## src/rtl/pu_fifo_mc.sv

```systemverilog
// pu_fifo_mc: multi-channel circular FIFO with a zero-latency pop path and sticky error flags.
// Each channel has its own pointers and occupancy count; storage is not reset.
module pu_fifo_mc #(
   parameter int DATA_WIDTH = 32,
   parameter int ATTR_WIDTH = 4,
   parameter int FIFO_SIZE  = 8,
   parameter int CHANNELS   = 2,
   localparam int ADDR_WIDTH = $clog2(FIFO_SIZE),
   localparam int CH_WIDTH   = CHANNELS > 1 ? $clog2(CHANNELS) : 1
) (
   input  logic                  clk,
   input  logic                  rst,
   input  logic [DATA_WIDTH-1:0] data_in,
   input  logic [ATTR_WIDTH-1:0] attr_in,
   input  logic                  signal_wr,
   input  logic [CH_WIDTH-1:0]   signal_wr_ch,
   input  logic                  signal_oe,
   input  logic [CH_WIDTH-1:0]   signal_oe_ch,
   output logic [DATA_WIDTH-1:0] data_out,
   output logic [ATTR_WIDTH-1:0] attr_out,
   output logic [CHANNELS-1:0]   full,
   output logic [CHANNELS-1:0]   empty,
   output logic                  err_overflow,
   output logic                  err_underflow
);
   localparam int W  = ATTR_WIDTH + DATA_WIDTH;
   localparam int CW = $clog2(FIFO_SIZE + 1);

   logic [W-1:0]          mem    [CHANNELS][FIFO_SIZE];
   logic [ADDR_WIDTH-1:0] wr_ptr [CHANNELS];
   logic [ADDR_WIDTH-1:0] rd_ptr [CHANNELS];
   logic [CW-1:0]         count  [CHANNELS];
   logic [CHANNELS-1:0]   rd_hit, wr_hit, do_rd, do_wr;
   logic [W-1:0]          word;
   logic                  overflow, underflow;

   function automatic logic [ADDR_WIDTH-1:0] nxt(input logic [ADDR_WIDTH-1:0] p);
      return p == ADDR_WIDTH'(FIFO_SIZE - 1) ? '0 : p + 1'b1;
   endfunction

   always_comb begin
      full  = '0;
      empty = '0;
      for (int i = 0; i < CHANNELS; i++) begin
         empty[i] = count[i] == '0;
         full[i]  = count[i] == CW'(FIFO_SIZE);
      end
   end

   // Channel codes with no matching channel hit nothing, so they are ignored and read as empty.
   always_comb begin
      rd_hit = '0;
      wr_hit = '0;
      do_rd  = '0;
      do_wr  = '0;
      word   = '0;
      for (int i = 0; i < CHANNELS; i++) begin
         rd_hit[i] = signal_oe && signal_oe_ch == CH_WIDTH'(i);
         wr_hit[i] = signal_wr && signal_wr_ch == CH_WIDTH'(i);
         do_rd[i]  = rd_hit[i] && !empty[i];
         do_wr[i]  = wr_hit[i] && (!full[i] || do_rd[i]);
         word      = do_rd[i] ? mem[i][rd_ptr[i]] : word;
      end
      underflow = signal_oe && !(|do_rd);
      overflow  = |(wr_hit & ~do_wr);
   end

   assign data_out = word[DATA_WIDTH-1:0];
   assign attr_out = underflow ? ATTR_WIDTH'(1) : word[W-1:DATA_WIDTH];

   always_ff @(posedge clk)
      for (int i = 0; i < CHANNELS; i++)
         if (do_wr[i]) mem[i][wr_ptr[i]] <= {attr_in, data_in};

   always_ff @(posedge clk or posedge rst)
      if (rst) begin
         for (int i = 0; i < CHANNELS; i++) begin
            wr_ptr[i] <= '0;
            rd_ptr[i] <= '0;
            count[i]  <= '0;
         end
         err_overflow  <= 1'b0;
         err_underflow <= 1'b0;
      end else begin
         for (int i = 0; i < CHANNELS; i++) begin
            wr_ptr[i] <= do_wr[i] ? nxt(wr_ptr[i]) : wr_ptr[i];
            rd_ptr[i] <= do_rd[i] ? nxt(rd_ptr[i]) : rd_ptr[i];
            count[i]  <= count[i] + CW'(do_wr[i]) - CW'(do_rd[i]);
         end
         err_overflow  <= err_overflow | overflow;
         err_underflow <= err_underflow | underflow;
      end
endmodule

```

## config.mk

```make
export PLATFORM = asap7
export DESIGN_NAME = pu_fifo_mc
export DESIGN_NICKNAME = d
export VERILOG_FILES = /design/src/rtl/pu_fifo_mc.sv
export SDC_FILE = /design/constraint.sdc
export NUM_CORES = 1
export LEC_CHECK = 0
export ABC_AREA = 0
export BUFFER_PORTS_ARGS = -buffer_cell BUFx2_ASAP7_75t_R
export CAP_MARGIN = 30
export CORE_ASPECT_RATIO = 1.2
export CORE_MARGIN = 0.75
export CORE_UTILIZATION = 56
export CORNER = BC
export DETAILED_ROUTE_END_ITERATION = 7
export GPL_ROUTABILITY_DRIVEN = 0
export PLACE_DENSITY = 0.78
export SLEW_MARGIN = 20
export SYNTH_ARGS = -nofsm -noshare
export SYNTH_HDL_FRONTEND = slang
export SYNTH_SLANG_ARGS = --single-unit
```

## constraint.sdc

```tcl
# times in ps, capacitances in fF
create_clock -name clk -period 210 [get_ports clk]
set_input_delay 10.5 -clock clk [delete_from_list [all_inputs] [get_ports clk]]
set_output_delay 10.5 -clock clk [all_outputs]
set_load 1 [all_outputs]
```

==> flow_summary.ini, run 1 <==
[worst_setup_path]
critical_path_class = reg -> out
cp_max_fo = 22
rr_worst_depth = 10
critPathArrivalTime_ps = 293
r2r-start = count[2]$_DFF_PP0_
end_kind = output port
startpoint_type = flop
rrSetupSlack_ps = -39
worst_r2r_endpoint = mem[0][523]$_DFFE_PP_
cp.required_ps = 200

[timing]
slew_headroom_pct = 70.2
fmax_mhz = 3290
setup_viol = 599
rsz0062_at_grt = true
period_share_pct = 145
skew_ps = 8.00
holdWs_ps = 5.51
fin_crit_ps = 304
setup_slack_ps = -93.7
worstMarginPinSlew_ps = 95.3
hold_viol_final = 0
drv_slew = 0

[clock_tree]
tritoncts = built
numCtsBuffers = 30
htreeDepth = 1
clock-root-buffer = BUFx8
clkSinkCount = 598
path_clk_slew_ps = 16
clk_latency_ps = 79
ctsLongestPathBuffers = 3

[global_route]
grt_pass1_wl_um = 14500
gr-total-overflow = 0
grt_max_degree = 39
grt_usage_pct = 13.7
first_global_vias = 27175

[synth]
synth_cell_type_count = 31
synth_top_cell_area_share_pct = 40.9
synthArstFlopShare_pct = 3.68
synthFlopType = DFFHQNx1
ys_seq_area_share_pct = 42.9
yosysWarnings = 1
synth_most_common_cell = NAND2x1
ys_ff_latch = 598
syn_area_sq_um = 411
syn_avg_cell_area_sq_um = 0.128
syn-instance-count = 3207
ys_top_cells_by_area = DFFHQNx1 (41%), NAND2x1 (14%), OA21x2 (11%), OA211x2 (7.2%), AO21x1 (5.5%)
ys_top_cells_by_count = NAND2x1 (658), DFFHQNx1 (576), OA21x2 (432), INVx1 (276), AO21x1 (257)
yosysTopAreaCell = DFFHQNx1

[hold_path]
hp-class = in -> reg
hold_depth = 5
min_from = attr_in[0]
whs_endpoint = mem[0][104]$_DFFE_PP_

[power]
p_switching_uw = 8840
power.internal_uw = 17500
p_sw_share_pct = 33.5
irDropWorstVdd_v = 0.0195
p_clk_share_pct = 12.3
power_density_mw_per_mm2 = 53400
pwr-share-seq_pct = 39.5
p_leak_uw = 0.354
pwr-share-comb_pct = 48.2

[floorplanning]
chipWidth_um = 26.2
start_util_pct = 56.5
die_h_um = 31.2
core-area_sq_um = 726
ios = 84
rows = 109
die_area_sq_um = 817

[placement]
place.port_buffers = 83
hpwl_um = 5970
pre_cts_slack_ps = -17.8

[flow_run]
maxCapViolCount = 0

[layout]
drive_gt1_share_pct = 47.6
ff_latch_area_sq_um = 176
nets = 3596
antenna_cells = 0
nFillCells = 3262
areaGrowthSynthToFinish_pct = 20.1
multiInputGateArea_sq_um = 215

[detailed_routing]
wl_m4_um = 1150
drt_iter0_markers = 679
dr.pass1.iters = 7
wl_per_cell_um = 2.58
drc_errors = 0
post_drt_via_cell_ratio = 7.91
wl_m3_um = 5130
drt-total-wl_um = 9780
drtAntennaViolNets = 0
wl_m2_um = 3320
routed-via-count = 29995

[status]
run_status = finished, violations left
violations = negative setup slack
power by group through the flow:
stage	Sequential, uW	Clock, uW	Combinational (uW)
finish	10400	3240	12700
global route	10500	3340	13200
CTS	10300	3230	12200
detailed placement	10400	0	11600
global placement	10400	0	11500
floorplan	10200	0	10100
logic make-up (layout without fill, tap and decap cells):
kind of cell	Yosys count	count (layout)	share of synthesized area, %
buffers and inverters	564	911	9.08
xor gates and xnor gates	15	15	0.586
and+or+nand+nor	1007	1008	21.6
adders and majority gates	2	2	0.0994
AOI/OAI and AO/OA	1020	1020	25.7
DFF	598	598	42.9
other	1	22	0.0107
worst max path at each step:
stage                          startpoint                    end  slack [ps]
floorplan              count[0]$_DFF_PP0_     count[2]$_DFF_PP0_         -22
global placement       count[6]$_DFF_PP0_  mem[0][149]$_DFFE_PP_         -13
detailed placement     count[1]$_DFF_PP0_     count[2]$_DFF_PP0_         -18
CTS                 rd_ptr[3]$_DFFE_PP0P_            data_out[3]         -90
global route        rd_ptr[0]$_DFFE_PP0P_            attr_out[2]         -99
finish              rd_ptr[4]$_DFFE_PP0P_           data_out[23]         -94
flip-flops by register name, indices dropped and copies added, names as in the netlist:
signal and count:
mem 576, count 8, rd_ptr 6, wr_ptr 6, err_overflow 1, err_underflow 1
critical path: stages, from the launching register on:
cell	delay [ps]
DFFASRHQNx1	55
BUFx5	29
OA211x2	46
OR3x1	22
AO32x1	26
BUFx3	15
cell type report:
cell class / instances / share of cell area [%]
clock buffers: 47 / 2.49
well taps: 218 / 1.29
repair buffers: 579 / 14.0
tie cells: 22 / 0.195
clock inverters: 9 / 0.192
inverters: 276 / 2.46
multi-input cells: 2045 / 43.6
flip-flops and latches: 598 / 35.7
what timing repair did:
action	CTS	global route
cloned	39	19
setup endpoints to repair	525	597
endpoints found under the hold margin	610	0
pin swaps	22	18
setup buffers	35	18
hold buffers	164	0
resized for setup	200	169
metal layers:
layer,up-vias,global-route usage (%),part of all wire (%)
M2,16590,32.2,34
M6,0,0,0
M5,0,1.90,1.7
M1,11235,-,-
M7,-,0,0
M4,158,1.60,12
M3,2012,30.1,53
through the flow:
step	TNS [ps]	utilization (%)	std cells	cell area [sq um]	power, uW
final	-13566	67.9	3794	493	26400
after detailed placement	-2620	60.3	3471	438	22000
after global routing	-15668	67.9	3794	493	27000
after global placement	-1418	60.3	3471	438	21800
after floorplan	-3479	-	3228	425	20400
after CTS	-7197	66.3	3761	482	25800
placed cells by master, fill, tap and decap left out, types with 6 or more instances in the layout:
master and instances:
AND2x2 10, AND3x1 9, AO21x1 257, AO32x1 35, BUFx12f 83, BUFx16f 28
BUFx2 241, BUFx3 111, BUFx4 16, BUFx4f 21, BUFx6f 115, DFFASRHQNx1 22
DFFHQNx1 576, INVx1 274, NAND2x1 439, NAND2x2 219, NOR2x1 112, NOR2x2 75
OA211x2 253, OA21x2 432, OAI21x1 39, OR2x2 37, OR3x1 80, OR4x2 6
TIEHIx1 22, XNOR2x2 15
Note: power is estimated with default switching activity, not from simulation.
==> run 2: changes to the inputs <==
--- a/config.mk
+++ b/config.mk
@@ -14,7 +14,7 @@
 export CORNER = BC
 export DETAILED_ROUTE_END_ITERATION = 7
 export GPL_ROUTABILITY_DRIVEN = 0
-export PLACE_DENSITY = 0.78
+export PLACE_DENSITY = 0.82
 export SLEW_MARGIN = 20
 export SYNTH_ARGS = -nofsm -noshare
 export SYNTH_HDL_FRONTEND = slang
==> flow_summary.ini, run 2 (synthesized netlist as in run 1, its figures left out) <==
[layout]
nets = 3661
largest_reg_flops = 576
drive_gt1_share_pct = 51.0
final_cell_count_no_fill = 3855
mostFrequentLayoutCell = DFFHQNx1
mostFrequentLayoutCells = DFFHQNx1 (576), OA21x2 (432), NAND2x1 (329), NAND2x2 (329), INVx1 (274)
antenna_cells = 0
areaGrowthSynthToFinish_pct = 24.2

[timing]
rsz0062_at_grt = true
skew_ps = 8.22
holdWs_ps = 3.67
fmax_mhz = 3190
slew_headroom_pct = 72.7
period_share_pct = 149
drv_slew = 0
worstMarginPinSlew_ps = 87.4
setup_slack_ps = -103
hold_viol_final = 0
fin_crit_ps = 313
setup_viol = 536

[global_route]
m4_usage_pct = 1.81
grt_pass1_wl_um = 14700
first_global_vias = 27326
grtUsagem3_pct = 31.5
m2_usage_pct = 31.2
grt_usage_pct = 13.8
top_usage_layer = M3
grt_max_degree = 39
gr-total-overflow = 0

[detailed_routing]
post_drt_via_cell_ratio = 8.14
wl_per_cell_um = 2.81
drtAntennaViolNets = 0
drc_errors = 0
drt-total-wl_um = 10800
routed-via-count = 31395
dr.pass1.iters = 4
drt_iter0_markers = 879

[worst_setup_path]
critical_path.startpoint = rd_ptr[4]$_DFFE_PP0P_
path_buf_inv = 3
critical_path_class = reg -> out
worst_r2r_endpoint = mem[0][50]$_DFFE_PP_
cp.depth = 6
critPathMaxStageDelay_ps = 50
cp_top_family = compound AO/OA/AOI/OAI gates
cp.required_ps = 200
rrSetupSlack_ps = -24
crit_top_cell = BUFx6f
cp_max_fo = 29
startpoint_type = flop
worstPathCellList = BUFx6f, BUFx6f, OA211x2, OR3x1, AO32x1, BUFx2
end_kind = output port
rr_worst_depth = 7
crit_path_end = data_out[12]
cp_slowest_cell = DFFASRHQNx1
critPathArrivalTime_ps = 303
r2r-start = count[5]$_DFF_PP0_

[clock_tree]
ctsLongestPathBuffers = 3
htreeDepth = 1
numCtsBuffers = 29
clock-root-buffer = BUFx8
clk_latency_ps = 79
tritoncts = built
clkSinkCount = 598
path_clk_slew_ps = 17

[floorplanning]
die_area_sq_um = 817
core-area_sq_um = 726
chipWidth_um = 26.2
die_h_um = 31.2
start_util_pct = 56.5
rows = 109
ios = 84

[power]
irDropWorstVdd_v = 0.0198
total_power_uw = 27200
p_leak_uw = 0.382
power_density_mw_per_mm2 = 53300

[status]
run_status = finished, violations left
violations = negative setup slack

[placement]
place.port_buffers = 83
hpwl_um = 5750
dp_cells = 3471
pre_cts_slack_ps = -14.0

[flow_run]
maxCapViolCount = 0

[hold_path]
hp-class = in -> reg
-- run 2: cell types whose count changed in the layout (fill, tap and decap cells not counted), sizes merged --
cell	change
CKINVDC	+1
BUF	+63
INV	-3
-- run 2: worst min-delay path by stage --
stage	from	to	slack (ps)	cells after the start
final	signal_oe_ch	rd_ptr[1]$_DFFE_PP0P_	4	5
after global routing	signal_oe_ch	rd_ptr[1]$_DFFE_PP0P_	4	5
after CTS	data_in[7]	mem[0][79]$_DFFE_PP_	0.5	5
after detailed placement	signal_wr	err_overflow$_DFF_PP0_	31	2
after global placement	signal_wr	err_overflow$_DFF_PP0_	31	2
after floorplan	signal_wr	err_overflow$_DFF_PP0_	13	1
-- run 2: through the flow --
stage / TNS (ps) / area, sq um / utilization [%]
6_report: -9217 / 510 / 70.2
5_1_grt: -11054 / 510 / 70.2
4_1_cts: -6534 / 485 / 66.8
3_5_place_dp: -1568 / 438 / 60.3
3_3_place_gp: -1017 / 438 / 60.3
2_1_floorplan: -3479 / 425 / -
-- run 2: routing by layer --
metal  vias up  wire length (um)
M7           -                 0
M5           2               411
M1       11361                 -
M6           0                 3
M2       17254              3200
M4         306              1430
M3        2472              5770
-- run 2: worst min-delay path: cells and delay by family --
kind / cells / cell delay, ps
xor+xnor: 1 / 20
buf+inv: 2 / 26
simple gates: 2 / 38
-- run 2: repair_timing --
item | in CTS | in global routing
resized for setup | 250 | 346
hold buffers | 165 | 0
setup endpoints to repair | 463 | 573
cloned | 55 | 36
pin swaps | 22 | 46
setup buffers | 46 | 51
endpoints found under the hold margin | 608 | 0
-- run 2: report_power, final --
part | internal [uW] | switching (uW) | total [uW]
Clock | 1660 | 1530 | 3180
Combinational | 7990 | 5450 | 13400
Sequential | 8250 | 2320 | 10600
-- run 2: area by class of cell --
type | instances | area [sq um]
clock buffer | 44 | 12.2
clock inverter | 7 | 0.816
fill | 2698 | 216
inverter | 276 | 12.1
multi-input combinational | 2045 | 221
sequential | 598 | 176
tap | 218 | 6.36
tie | 22 | 0.962
timing repair buffer | 645 | 80.9
